**src/rtl/div_unit_pkg.sv**
```systemverilog
// Shared definitions for the iterative divider: FSM state encoding and
// the fill bit used for the divide-by-zero result.
package div_unit_pkg;

   typedef enum logic [1:0] {
      DIV_IDLE    = 2'd0,
      DIV_DIVZERO = 2'd1,
      DIV_ON      = 2'd2,
      DIV_END     = 2'd3
   } div_state_e;

   // Replicated across both result halves on a divide-by-zero.
   localparam logic DIV_ZERO_RESULT = 1'b0;

endpackage

```
**src/rtl/div_unit_step.sv**
```systemverilog
// One restoring-division step: shift {rem,quo} left, try rem - b, and keep
// the difference when it does not borrow.
module div_step #(
   parameter int unsigned WIDTH = 32
) (
   input  logic [2*WIDTH-1:0] remquo,
   input  logic [WIDTH-1:0]   b,
   output logic [2*WIDTH-1:0] remquo_nx
);

   logic [WIDTH:0] partial;
   logic [WIDTH:0] diff;
   logic           take;

   // The shifted remainder is WIDTH+1 bits; when its top bit is set it
   // exceeds any divisor, so the trial always succeeds and the low WIDTH
   // bits of the difference are exact modulo 2^WIDTH.
   always_comb begin
      partial   = remquo[2*WIDTH-1:WIDTH-1];
      diff      = {1'b0, partial[WIDTH-1:0]} - {1'b0, b};
      take      = partial[WIDTH] | ~diff[WIDTH];
      remquo_nx = take ? {diff[WIDTH-1:0], remquo[WIDTH-2:0], 1'b1}
                       : {partial[WIDTH-1:0], remquo[WIDTH-2:0], 1'b0};
   end

endmodule

```
**src/rtl/div_unit.sv**
```systemverilog
// Iterative restoring divider for DIV/DIVU: one quotient bit per cycle,
// result = {remainder, quotient}, busy stalls the pipeline while working.
module div_unit
   import div_unit_pkg::*;
#(
   parameter int unsigned WIDTH = 32
) (
   input  logic               clk,
   input  logic               rst,
   input  logic               start,
   input  logic               signed_div,
   input  logic               annul,
   input  logic [WIDTH-1:0]   opdata1,
   input  logic [WIDTH-1:0]   opdata2,
   output logic [2*WIDTH-1:0] result,
   output logic               ready,
   output logic               busy
);

   localparam int unsigned CW = $clog2(WIDTH + 1);

   div_state_e         state, state_nx;
   logic [CW-1:0]      cnt;
   logic [2*WIDTH-1:0] remquo, remquo_nx;
   logic [WIDTH-1:0]   b_mag, a_mag_in, b_mag_in, quo_fix, rem_fix;
   logic               neg_q, neg_r;
   logic               accept, last;

   assign accept   = (state == DIV_IDLE) & start & ~annul;
   assign last     = (cnt == CW'(WIDTH - 1));
   assign a_mag_in = (signed_div && opdata1[WIDTH-1]) ? -opdata1 : opdata1;
   assign b_mag_in = (signed_div && opdata2[WIDTH-1]) ? -opdata2 : opdata2;
   assign quo_fix  = neg_q ? -remquo_nx[WIDTH-1:0] : remquo_nx[WIDTH-1:0];
   assign rem_fix  = neg_r ? -remquo_nx[2*WIDTH-1:WIDTH] : remquo_nx[2*WIDTH-1:WIDTH];

   div_step #(.WIDTH(WIDTH)) u_step (
      .remquo   (remquo),
      .b        (b_mag),
      .remquo_nx(remquo_nx)
   );

   always_ff @(posedge clk or negedge rst) begin
      if (!rst) state <= DIV_IDLE;
      else      state <= state_nx;
   end

   always_comb begin
      state_nx = state;
      ready    = 1'b0;
      busy     = 1'b0;
      case (state)
         DIV_IDLE: begin
            if (accept) begin
               busy     = 1'b1;
               state_nx = (opdata2 == '0) ? DIV_DIVZERO : DIV_ON;
            end
         end
         DIV_DIVZERO: begin
            busy     = 1'b1;
            state_nx = annul ? DIV_IDLE : DIV_END;
         end
         DIV_ON: begin
            busy = 1'b1;
            if (annul)     state_nx = DIV_IDLE;
            else if (last) state_nx = DIV_END;
         end
         DIV_END: begin
            ready = 1'b1;
            if (annul || !start) state_nx = DIV_IDLE;
         end
         default: state_nx = DIV_IDLE;
      endcase
      busy = busy & rst;
   end

   // Annul wins over completion, so result only loads when annul is low.
   always_ff @(posedge clk or negedge rst) begin
      if (!rst) begin
         cnt    <= '0;
         remquo <= '0;
         b_mag  <= '0;
         neg_q  <= 1'b0;
         neg_r  <= 1'b0;
         result <= '0;
      end else if (accept) begin
         cnt    <= '0;
         remquo <= {{WIDTH{1'b0}}, a_mag_in};
         b_mag  <= b_mag_in;
         neg_q  <= signed_div & (opdata1[WIDTH-1] ^ opdata2[WIDTH-1]);
         neg_r  <= signed_div & opdata1[WIDTH-1];
      end else if (state == DIV_ON && !annul) begin
         remquo <= remquo_nx;
         cnt    <= cnt + CW'(1);
         if (last) result <= {rem_fix, quo_fix};
      end else if (state == DIV_DIVZERO && !annul) begin
         result <= {(2*WIDTH){DIV_ZERO_RESULT}};
      end
   end

endmodule
```
**config.mk**
```make
export PLATFORM = asap7
export DESIGN_NAME = div_unit
export DESIGN_NICKNAME = d
export VERILOG_FILES = /design/src/rtl/div_unit_pkg.sv /design/src/rtl/div_unit_step.sv /design/src/rtl/div_unit.sv
export SDC_FILE = /design/constraint.sdc
export NUM_CORES = 1
export LEC_CHECK = 0
export BUFFER_PORTS_ARGS = -buffer_cell BUFx2_ASAP7_75t_R
export CELL_PAD_IN_SITES_DETAIL_PLACEMENT = 1
export CELL_PAD_IN_SITES_GLOBAL_PLACEMENT = 1
export CORE_MARGIN = 1.5
export CORE_UTILIZATION = 45
export CORNER = TC
export DETAILED_ROUTE_END_ITERATION = 8
export PLACE_DENSITY = 0.85
export SYNTH_ARGS = -nofsm -noshare
export SYNTH_HDL_FRONTEND = slang
export SYNTH_HIERARCHICAL = 1
export SYNTH_MINIMUM_KEEP_SIZE = 0
export SYNTH_SLANG_ARGS = --single-unit
```
**constraint.sdc**
```tcl
# times in ps, capacitances in fF
create_clock -name clk -period 2060 [get_ports clk]
set_input_delay 206 -clock clk [delete_from_list [all_inputs] [get_ports clk]]
set_output_delay 206 -clock clk [all_outputs]
set_load 2 [all_outputs]
```
==> run summary, run 1 <==
The maximum fanout along the worst path is 36. Global routing consumed, over all layers together, approximately a tenth of the routing resources. The largest net degree at the start of global routing came out at 80. The signal on the critical path passes through INVx1, INVx1, AND2x2, FAx1, MAJx2, OA211x2, AO211x2, AO221x1, AO21x1, AO21x1, AOI21x1, INVx4, AND2x2, XNOR2x2, OR4x1, OR4x1, OA21x2, XOR2x2, AO22x2. The number of detailed-route iterations in the first pass came out at 4. The register bit count reported by yosys is 170.

The final count of hold timing violations came out at 0. The maximum clock skew at final layout came out at 7.74 ps. STA classifies the critical path endpoint as a flip-flop. The remaining global-route overflow came out at 0.

The remaining max-slew budget at the tightest pin is between 10% and 20%. Among all flip-flop cells after synthesis, the most frequent one is DFFASRHQNx1. The area growth from synthesis to layout is 10.0%. The remaining number of nets flagged by the antenna check after routing came out at 0. The first global-routing pass estimated 7570 um of wire. The post-route netlist has between 30% and 40% of its cells at a drive strength greater than 1. Averaged over all synthesized cells, the footprint is 0.137 sq um. The total length of routed M3 wires is around 2300 um. The type of origin of the critical path is a flip-flop. Of the total power, combinational logic draws between 30% and 40%.

The number of vias in the routed layout is about 15000. For this design the total switching power over the nets is approximately 120 uW. The clock power share is ~33%. The number of buffers inserted by post-CTS setup repair is 0. The total detailed-routing wirelength is 4890 um. IR analysis of the VDD net gives a maximum drop of 0.720 mV. The worst hold path belongs to the class reg2reg.

The placeable core region is between 400 and 500 sq um. The estimated wirelength of the detail-placed design is between 3000 and 4000 um. The number of cells on the worst hold path came out at 1. The category of the critical setup timing path is reg2reg.

The effective utilization at floorplan came out at roughly 45%. The portion of the post-synthesis area used by sequential elements came out at between 30 and 40%. The max capacitance violation total came out at 0. The top-level I/O count is 135.

The die area is about 600 sq um. The clock sink count is 170. The final critical path time including I/O delays and setup is roughly 800 ps. The slowest stage of the critical path belongs to the cell OR4x1.

For this run, the slowest stage of the critical path takes between 70 and 80 ps. The register clock-pin slew on the reported worst setup and hold paths is about 14 ps. The actual transition at the worst max-transition pin came out at ~260 ps. The detailed-routed wire length on M4 came out at just over 500 um. The terminating pin of the worst hold path is result[18]. In this run the clock root is driven by a BUFx8. The number of buffers inserted by hold repair at cts came out at 0. The number of global-route vias before repair came out at roughly 14000. Data on the critical path is required at its endpoint by between 2000 and 2500 ps. The synthesis warning total came out at 33. The CTS tree is done. The highest attainable clock frequency is 1270 MHz. The total standard cell area after synthesis came out at just over 200 sq um.

The beginning of the worst hold path is result[18]. The portion of the clock cycle consumed by the worst path in the final layout came out at 38.1%. Synthesis produced a netlist whose cell count is around 1500. The average wire per cell in the routed design came out at roughly 2.6 um. The setup TNS is 0 ps. The portion of total power attributed to sequential cells came out at between 20 and 30%.

The port buffer count came out at 134. The count of cell types in the netlist is between 40 and 50. The count of cells along the worst register-to-register path is 19. The width of the die is between 20 and 25 um. The run finished with clean final reports. The switching share of total power is 36.3%. The static leakage came out at ~180 nW. The later pin in the worst-skew pair is clocked with a latency of around 80 ps.

The startpoint identified for the worst register-to-register timing path is remquo[31]. The worst-case clock buffer depth came out at 2. The detailed router's first-iteration violation count came out at around 380. The post-route M2 wirelength is approximately 1900 um. Setup repair after global routing left no endpoint under its margin. Post-CTS repair changed the size of 0 cells. The power per cell area came out at 1410 nW/um^2. The endpoint identified for the worst register-to-register timing path is result[60]. The number of antenna cells inserted came out at 0. Setup violations remaining at the end of the flow were counted as 0. The routability-driven placement congestion ratio came out at 0.587. The number of buffers inserted during clock tree synthesis came out at 17.

The floorplan step set the die height to 24.5 um. The fraction of registers with async set/reset came out at 100%. The internal power summed over all cells is a little over 200 uW. The number of nets in the layout came out at between 1500 and 2000.

The endpoint arrival time on the critical path came out at 843 ps. Dividing the detail-routed via count by the number of cells gives approximately 7.8. The reg2reg setup slack is 1275 ps. In this run the core area contains between 70 and 80 standard-cell rows. The remaining design rule violation count is 0. Total power for the finished layout comes to 321 uW. The final max-slew violation count was 0. The clock tree synthesis step divided the H-tree into 4 levels.
==> metal layers <==
metal	GRT usage, %	share of wire (%)	up-vias
M7	0	0	-
M6	0	0	0
M5	2.14	2.4	0
M4	2.43	11	102
M3	19.1	47	898
M2	24.7	40	8517
M1	-	-	5430
==> metrics by stage <==
| step | hold WS, ps | util [%] | cell area, sq um | instances | setup slack, ps |
|---|---|---|---|---|---|
| after floorplan | 54.8 | - | 215 | 1686 | 1383 |
| after global placement | 56.4 | 48.3 | 221 | 1879 | 1296 |
| after detailed placement | 57.1 | 48.3 | 221 | 1879 | 1279 |
| after CTS | 56.8 | 50.0 | 229 | 1910 | 1272 |
| after global routing | 58.4 | 50.0 | 229 | 1910 | 1259 |
| final | 56.7 | 50.0 | 229 | 1910 | 1275 |
==> synth_stat cells, drive strengths merged, types with 3 or more instances <==
cell / n / area (sq um)
OR4: 75 / 7.65
AND4: 11 / 1.12
AOI21: 9 / 1.05
XOR2: 65 / 10.5
OR2: 39 / 3.41
AO221: 18 / 2.62
OA31: 25 / 5.47
AO21: 87 / 7.63
AO32: 3 / 0.350
AOI211: 15 / 2.62
OA211: 10 / 1.17
NAND2: 65 / 6.68
AND3: 33 / 2.89
DFFASRHQN: 170 / 64.4
OR5: 18 / 2.10
AO22: 89 / 12.0
INV: 219 / 9.62
NOR3: 3 / 0.481
OAI22: 28 / 4.08
OR3: 48 / 4.20
OA21: 78 / 7.96
OAI21: 19 / 2.22
AO31: 6 / 1.40
NOR2: 19 / 1.72
BUF: 105 / 9.07
AND2: 89 / 8.19
XNOR2: 131 / 21.4
MAJ: 31 / 4.07
AOI221: 4 / 0.816
==> worst max path at each step <==
stage	startpoint	end	slack (ps)	cells after the start
finish	remquo[31]	result[60]	1275	19
global route	remquo[31]	result[60]	1259	19
CTS	remquo[31]	result[60]	1272	19
detailed placement	remquo[31]	result[60]	1279	19
global placement	remquo[31]	result[56]	1296	19
floorplan	remquo[31]	result[48]	1383	22
==> power groups by stage <==
stage               combinational (mW)  clock [mW]  sequential, mW
global placement                 0.120           0          0.0954
floorplan                        0.107           0          0.0939
CTS                              0.122       0.105          0.0943
global route                     0.128       0.108          0.0949
detailed placement               0.122           0          0.0958
finish                           0.123       0.105          0.0943
==> final cells by class <==
cell class | count | area (sq um)
inverters | 219 | 9.62
clock inverters | 11 | 1.88
fillers | 3008 | 229
repair buffers | 140 | 10.4
tie cells | 170 | 7.44
multi-input cells | 1022 | 125
well taps | 158 | 4.61
flip-flops and latches | 170 | 64.4
clock buffers | 20 | 5.63
==> kinds of logic after synthesis <==
| group | share of synthesized area [%] |
|---|---|
| and+or+nand+nor | 18.5 |
| AOI/OAI and AO/OA | 24.0 |
| buffers and inverters | 9.00 |
| xor gates and xnor gates | 15.4 |
| DFF | 31.0 |
| adders and majority gates | 2.06 |
| other | 0.0211 |
==> critical path: cells and delay by family (launching register included) <==
| family | cells | cell delay (ps) |
|---|---|---|
| AO/OA/AOI/OAI | 8 | 246 |
| AND/OR/NAND/NOR | 4 | 222 |
| buffers and inverters | 3 | 82 |
| adder cells (fa/ha/maj) | 2 | 67 |
| XOR/XNOR | 2 | 66 |
| flip-flops | 1 | 61 |
==> placed cells by master, fill, tap and decap left out, drive strengths merged, types with 6 or more instances in the layout <==
cell type / n
OR2: 39
NAND2: 65
XNOR2: 131
MAJ: 31
OA21: 78
INV: 226
OA31: 25
TIEHI: 170
OAI22: 28
AO22: 89
NOR2: 19
OR4: 75
BUF: 160
AOI21: 9
AO21: 87
DFFASRHQN: 170
AO221: 18
OA211: 10
AND2: 89
OAI21: 19
AND3: 33
OR5: 18
AO31: 6
AOI211: 15
XOR2: 65
AND4: 11
OR3: 48
==> registers in the layout, indices dropped and copies added (netlist names) <==
name and cells:
neg_q 1, remquo 64, neg_r 1, state 2, result 64, b_mag 32, cnt 6
No activity file was read; power rests on OpenSTA's default activity.
==> inputs of run 2 (changes only) <==
==> constraint.sdc (replaced) <==
# times in ps, capacitances in fF
create_clock -name clk -period 730 [get_ports clk]
set_input_delay 73 -clock clk [delete_from_list [all_inputs] [get_ports clk]]
set_output_delay 73 -clock clk [all_outputs]
set_load 2 [all_outputs]
==> run 2 against run 1 <==
Combinational power rose to 2.8 times the previous value. Global-route usage rose by 0.24 points. Core utilization rose by 0.34 points. Sequential share of layout area fell by 0.19 points. Fmax rose by 9.8%. Hold slack got worse by 51 ps. Critical path depth rose by 1. Routed wire length rose by 2.7%. Critical endpoint is now result[54]. Largest power group unchanged.
==> run summary, run 2 (synthesis results as in run 1) <==
The flow ran to the end, and the final reports show no timing, DRC or antenna violations. The library cells used most frequently in the layout, excluding fill and tap cells, are INVx1, DFFASRHQNx1, TIEHIx1, BUFx2, XNOR2x2. The core region is 457 sq um. The portion of the clock cycle consumed by the worst path in the final layout is 97.9%. The buffering stage count on the worst path with inverters included came out at 4. The cell family with the largest share of critical-path delay is compound AO/OA/AOI/OAI gates. The effective utilization at floorplan is a little under half. The routability-driven placement congestion ratio came out at 0.624. The number of detailed-route iterations in the first pass came out at 4. The type of origin of the critical path is a flip-flop.

The first-pass GRT wire length is ~7700 um. For this design the static power due to leakage is approximately 180 nW. The width of the die is 24.5 um.

The estimated wirelength of the detail-placed design is between 3000 and 4000 um. The kind of end point of the critical path is a flip-flop. The number of vias in the routed layout came out at between 15000 and 20000.

The smallest clock period supported by the final layout is computed as 715 ps. The critical path goes through INVx1, INVx1, AND2x2, FAx1, MAJx2, OA211x2, AO211x2, AO221x1, AO21x1, AO21x1, AOI21x1, INVx4, BUFx4f, NAND2x2, XNOR2x1, OR4x1, OR4x1, OA21x2, XOR2x2, AO22x2. The final max-slew violation count is 0. The library cell used most frequently in the layout, excluding fill and tap cells, is INVx1. Max-cap violations in this run came to 0. The endpoint arrival time on the critical path came out at slightly below 800 ps. Power comes to slightly above 900 uW.

The power per cell area came out at slightly above 4000 nW/um^2. The number of global-route vias before repair came out at 13831. The number of vias per cell is between 7 and 8. The remaining number of nets flagged by the antenna check after routing is 0.

The setup-violating endpoint count in the final report is 0. The detailed-routed wire length on M4 came out at 547 um. The number of buffers inserted by post-CTS setup repair came out at 0. After detailed routing, the average wire length per cell comes to ~2.6 um. The setup path with the least slack is of type reg2reg. The final count of hold timing violations came out at 0.

The largest stage delay on the critical path is 62 ps. The remaining design rule violation count is 0. The required time at the endpoint of the critical path came out at roughly 790 ps.

The remaining global-route overflow came out at 0. The maximum clock skew at final layout came out at between 8 and 9 ps. Setup repair after global routing left no endpoint under its margin. The actual transition at the worst max-transition pin is approximately 230 ps. The clock passes through at most 2 buffers. The post-route M2 wirelength came out at 1970 um.

The clock sink count came out at 170. The die boundary height is around 24 um. For this run, the post-layout net count is about 1800. In the final layout, the registers with the most flip-flops are remquo (64), result (64), b_mag (32). Wire segments on M3 add up to 2380 um in the final route. The worst pin sits at a relative slew slack of approximately a quarter. Static timing analysis puts the maximum clock frequency at roughly 1400 MHz. Clock latency on the worst-skew pair, taken at its later pin, is between 80 and 90 ps. The maximum vdd ir drop came out at between 2 and 2.5 mV. Among all stages on the critical path, the largest delay is contributed by DFFASRHQNx1.

The cell at the root of the clock tree is BUFx8. The detailed router's first-iteration violation count came out at 405. The number of buffers inserted by hold repair at cts came out at 0. The total detailed-routing wirelength is 5030 um. The layout cell share with drive strength beyond 1 is roughly 38%. The worst hold path belongs to the class in2async. Entering global routing, the biggest net connects 77 pins.

After filler insertion, the fill cell instance count of the layout stands at between 3000 and 4000. TritonCTS built the clock tree. 0 antenna diodes ended up in the layout. The worst hold slack across all endpoints came out at 5.76 ps.

The floorplan step defined a die boundary enclosing around 600 sq um. The area of combinational cells with multiple inputs came out at about 120 sq um. The number of cell rows came out at 79.

The maximum fanout along the worst path is 19. The top-level I/O count came out at between 100 and 150. Clock-pin slew was measured on the worst setup and hold paths at 14 ps.

Registers take 64.4 sq um. During placement, the flow inserted port buffers numbering 134. The setup TNS is 0 ps. The total routing resource utilization after global routing came out at about a tenth. Relative to the synthesized area, the layout overhead comes to 10.8%. The number of buffers inserted during clock tree synthesis is 17.

The number of levels the H-tree was split into is 4.
[run 2: per-layer routing]
layer	share of wire (%)	track usage (%)	up-vias
M7	0.040	0.0377	-
M6	0.060	0	2
M5	2.5	2.14	4
M4	11	2.21	98
M3	47	19.7	983
M2	39	25.4	8539
M1	-	-	5448
[run 2: final cells by class]
class / count / area share [%]
multi-input cells: 1022 / 54.1
inverters: 219 / 4.18
tie cells: 170 / 3.23
clock buffers: 20 / 2.56
flip-flops and latches: 170 / 28.0
clock inverters: 12 / 1.06
repair buffers: 148 / 4.83
well taps: 158 / 2.00
[run 2: worst reg2reg max path: stages (launching register included)]
cell	delay (ps)
DFFASRHQNx1	62
INVx1	16
INVx1	21
AND2x2	28
FAx1	24
MAJx2	39
OA211x2	34
AO211x2	28
AO221x1	35
AO21x1	29
AO21x1	29
AOI21x1	25
INVx4	33
BUFx4f	45
NAND2x2	24
XNOR2x1	28
OR4x1	60
OR4x1	51
OA21x2	29
XOR2x2	34
AO22x2	21
[run 2: where the power goes]
part / leakage [nW] / switching, mW / internal [mW]
Sequential: 27.8 / 0.0208 / 0.245
Combinational: 139 / 0.185 / 0.163
Clock: 11.2 / 0.134 / 0.183
[run 2: final timing paths]
kind                                  start    endpoint  slack (ps)  cells past startpoint
worst max-delay path             remquo[31]  result[54]          15                     20
worst min-delay path                    rst  remquo[45]           6                      1
worst max register to register   remquo[31]  result[54]          15                     20
worst min register to register    result[2]   result[2]          56                      1
max in group asynchronous               rst  result[17]         561                      2
min in group clk                opdata2[15]   b_mag[15]          20                      3
[run 2: repair_timing]
action / in CTS / in global routing
setup endpoints to repair: 0 / 9
gates resized for setup: 0 / 2
endpoints found under the hold margin: 0 / 0
[run 2: through the flow]
| stage | instances | area [sq um] | setup WS, ps | util [%] |
|---|---|---|---|---|
| floorplan | 1686 | 215 | 53.4 | - |
| global placement | 1887 | 222 | 24.8 | 48.5 |
| detailed placement | 1887 | 222 | 13.8 | 48.5 |
| CTS | 1919 | 230 | 5.21 | 50.3 |
| global route | 1919 | 230 | 2.33 | 50.3 |
| finish | 1919 | 230 | 15.2 | 50.3 |
==> inputs of run 3 (changes only) <==
--- a/config.mk
+++ b/config.mk
@@ -5,14 +5,15 @@
 export SDC_FILE = /design/constraint.sdc
 export NUM_CORES = 1
 export LEC_CHECK = 0
+export ABC_AREA = 1
 export BUFFER_PORTS_ARGS = -buffer_cell BUFx2_ASAP7_75t_R
 export CELL_PAD_IN_SITES_DETAIL_PLACEMENT = 1
 export CELL_PAD_IN_SITES_GLOBAL_PLACEMENT = 1
 export CORE_MARGIN = 1.5
-export CORE_UTILIZATION = 45
+export CORE_UTILIZATION = 35
 export CORNER = TC
 export DETAILED_ROUTE_END_ITERATION = 8
-export PLACE_DENSITY = 0.85
+export PLACE_DENSITY = 0.72
 export SYNTH_ARGS = -nofsm -noshare
 export SYNTH_HDL_FRONTEND = slang
 export SYNTH_HIERARCHICAL = 1
==> run 3 against run 2 <==
First-iteration DRC count fell by 34%. Final cell count rose by 36%. Register-to-register slack gained 36 ps. Flip-flop and latch count is the same. Clock-buffer cell count decreased by 2. Core utilization fell by 11 points. Global-route usage down 1.0 points. Critical path depth increased by 3. Sequential power rose by 32%. Synthesized area is 20% higher. Critical endpoint is now result[62]. Largest cell class unchanged.
==> run summary, run 3 <==
The largest net degree at the start of global routing is 99. The detail route stage leaves a number of antenna-violating nets equal to 0. Summed over all instances, the cell type with the most area after synthesis is DFFASRHQNx1. The final max-slew violation count came out at 0.

The highest attainable clock frequency is roughly 1500 MHz. The routability-driven placement congestion ratio is 0.624. The top cell types in the final layout, fill and taps aside, are INVx1, NOR2x1, NAND2x1, OAI21x1.

The number of cell rows came out at 98. The clock sink count came out at 170. Data arrives at the worst endpoint at roughly 740 ps. The register bit count reported by yosys came out at 170. The worst setup path is launched from a flip-flop.

The commonest cells after synthesis are INVx1, NOR2x1, NAND2x1. The portion of total power attributed to sequential cells is 16.6%. The worst setup path is of the reg2reg kind. Dividing total power by cell area gives a power density of a little under 8000 nW/um^2. The estimated wirelength of the detail-placed design is ~5500 um.

The total standard cell area after synthesis came out at between 200 and 250 sq um. The number of antenna diodes in the final layout is 0. The final count of hold timing violations was 0.

The die is about 30 um wide. For this run, design rule violations remaining after detail routing come to 0. Leaving out fill and tap cells, the most frequent cell in the layout is INVx1. The number of levels the H-tree was split into is 4.

The worst slack at placement came out at 62.7 ps. The area share of the largest cell type after synthesis came out at approximately a quarter. The number of buffers inserted during clock tree synthesis is 17.

The fraction of registers with async set/reset came out at 100%. For the final routed database, the setup TNS stands at 0 ps. The worst min-delay path class is in2reg. For the final database, setup skew stands at about 11 ps.

The first routing iteration left approximately 270 violations. The total overflow left after global routing is 0. The number of standard cells in the final layout excluding fillers is 2613.

The register clock-pin slew on the reported worst setup and hold paths came out at approximately 17 ps. The portion of the post-synthesis area used by sequential elements is approximately a quarter. The synthesis warning total came out at 33. The static leakage came out at roughly 210 nW. In the post-synthesis netlist, the cell with the most instances is INVx1. Setup violations remaining at the end of the flow were counted as 0. The placeable core region is approximately 700 sq um. Ranked by total cell area, the synthesized netlist is headed by DFFASRHQNx1, OAI21x1, NOR2x1. The gate count of the mapped netlist is 2113. The die boundary height is between 20 and 30 um.

The combinational share of power came out at approximately two thirds. The clock power share is between 10% and 20%. The area growth from synthesis to layout came out at 10.5%. The max capacitance violation total came out at 0. The clock latency of the later-clocked register in the worst-skew pair is 87 ps. The port buffer count is ~130. The number of buffers inserted by post-CTS setup repair came out at 0.

Before antenna repair, the detailed router went through 4 iterations. The cell at the root of the clock tree is BUFx8. The total detailed-routing wirelength came out at 6560 um. After layout, the minimum clock period comes to just under 700 ps. The kind of end point of the critical path is a flip-flop. The worst hold slack across all endpoints is about 16 ps. The worst-case clock buffer depth came out at 2. The switching share of total power is between 50% and 60%. The run finished with clean final reports. TritonCTS built the clock tree. Using the TritonRoute via totals, the vias-per-cell ratio works out to around 7.0. After layout, the design draws a total of about 2.1 mW.

In this run the worst path has a maximum fanout of 17. The number of global-route vias before repair came out at roughly 17000. The mean instance size in the synthesized netlist is between 0.1 and 0.15 sq um. The post-route standard cell area excluding fillers is 275 sq um.

The number of nets in the layout is 2424. The number of vias in the routed layout came out at around 18000. The effective utilization at floorplan is a little over a third. The most used flip-flop cell after synthesis is DFFASRHQNx1.

The remaining max-slew budget at the tightest pin came out at between 20% and 30%. Global routing used under 10% of the available tracks across all layers. Dividing the detail-routed wire length by the instance count gives ~2.5 um. The required time at the endpoint of the critical path came out at just under 800 ps. The largest registers in the layout are remquo (64), result (64), b_mag (32). Setup repair after global routing left no endpoint under its margin.

The actual transition at the worst max-transition pin came out at 249 ps. The maximum vdd ir drop is ~3.5 mV. The placed instance area is approximately 270 sq um. The internal power summed over all cells came out at around 990 uW.

The die area came out at approximately 900 sq um. Counting distinct cell types in the post-synthesis netlist gives 39. The layout cell share with drive strength beyond 1 is between 10% and 20%. The portion of the clock cycle consumed by the worst path in the final layout came out at between 90% and 100%. For this design the total switching power over the nets is roughly 1.1 mW. The top-level I/O count came out at 135. The post-route worst setup slack came out at roughly 51 ps. At the end of the flow the core is filled with cells to around 40%. The number of placed instances, taps included came out at ~2600.

The first-pass GRT wire length came out at 9920 um.
run 3: cell count changes in the layout (fill, tap and decap cells not counted), moves of 26 or more:
| cell | change |
|---|---|
| MAJx2 | -31 |
| NOR2x1 | +267 |
| OAI21x1 | +208 |
| XNOR2x1 | -30 |
| NAND3x1 | +28 |
| OR4x1 | -57 |
| OR3x1 | -37 |
| XNOR2x2 | -62 |
| INVx1 | +167 |
| AOI21x1 | +124 |
| OR2x2 | -35 |
| AO22x1 | -26 |
| OA21x2 | -69 |
| NAND2x1 | +188 |
run 3: final timing paths:
path                              from         end  slack (ps)  cells after the start
hold / removal             opdata1[29]  remquo[29]          16                      3
setup reg to reg            remquo[32]  result[62]          51                     23
min in group asynchronous          rst  result[39]          17                      2
hold reg to reg              result[6]   result[6]          58                      1
setup / recovery            remquo[32]  result[62]          51                     23
max in group asynchronous          rst  remquo[56]         581                      3
run 3: critical path, cell delays in order (launching register included):
cell         delay (ps)
DFFASRHQNx1          56
INVx1                31
INVx1                33
FAx1                 43
INVx1                36
NOR2x1               20
OAI21x1              15
OAI21x1              27
NAND2x2              18
NAND2x1              25
NAND2x2              24
NAND2x2              51
BUFx6f               47
INVx6                20
OAI21x1              36
NOR2x1               27
NAND2x1              25
INVx1                16
NAND2x1              21
INVx1                13
NAND2x1              13
OAI21x1              13
AND2x2               25
OAI21x1              11
run 3: power groups by stage:
stage          sequential, mW  clock, mW  combinational (mW)
4_1_cts                 0.352      0.324                1.45
3_3_place_gp            0.355          0                1.43
5_1_grt                 0.356      0.334                1.52
2_1_floorplan           0.341          0                1.30
6_report                0.352      0.321                1.45
3_5_place_dp            0.357          0                1.45
run 3: final cells by class:
type,instances,area (sq um)
tie cells,170,7.44
fillers,4602,430
well taps,246,7.17
repair buffers,152,11.5
multi-input cells,1453,158
clock buffers,18,5.51
clock inverters,14,3.11
flip-flops and latches,170,64.4
inverters,390,17.2
run 3: timing repair:
item | CTS | global route
hold endpoints to repair | 29 | 0
setup endpoints to repair | 0 | 0
hold buffers | 1 | 0
gates resized for setup | 0 | 0
run 3: layer usage:
layer	track usage, %	share of wire [%]	routed length (um)
M7	0	0	0
M6	0	0	0
M5	2.05	2.6	171
M4	2.42	7.7	508
M3	18.4	49	3210
M2	21.5	41	2670
run 3: kinds of logic after synthesis:
logic type	share of synthesized area, %
simple gates	29.6
xor+xnor	7.75
flops	25.9
fa+ha+maj	0.0822
other cells	0.0176
buf+inv	10.4
compound gates	26.2
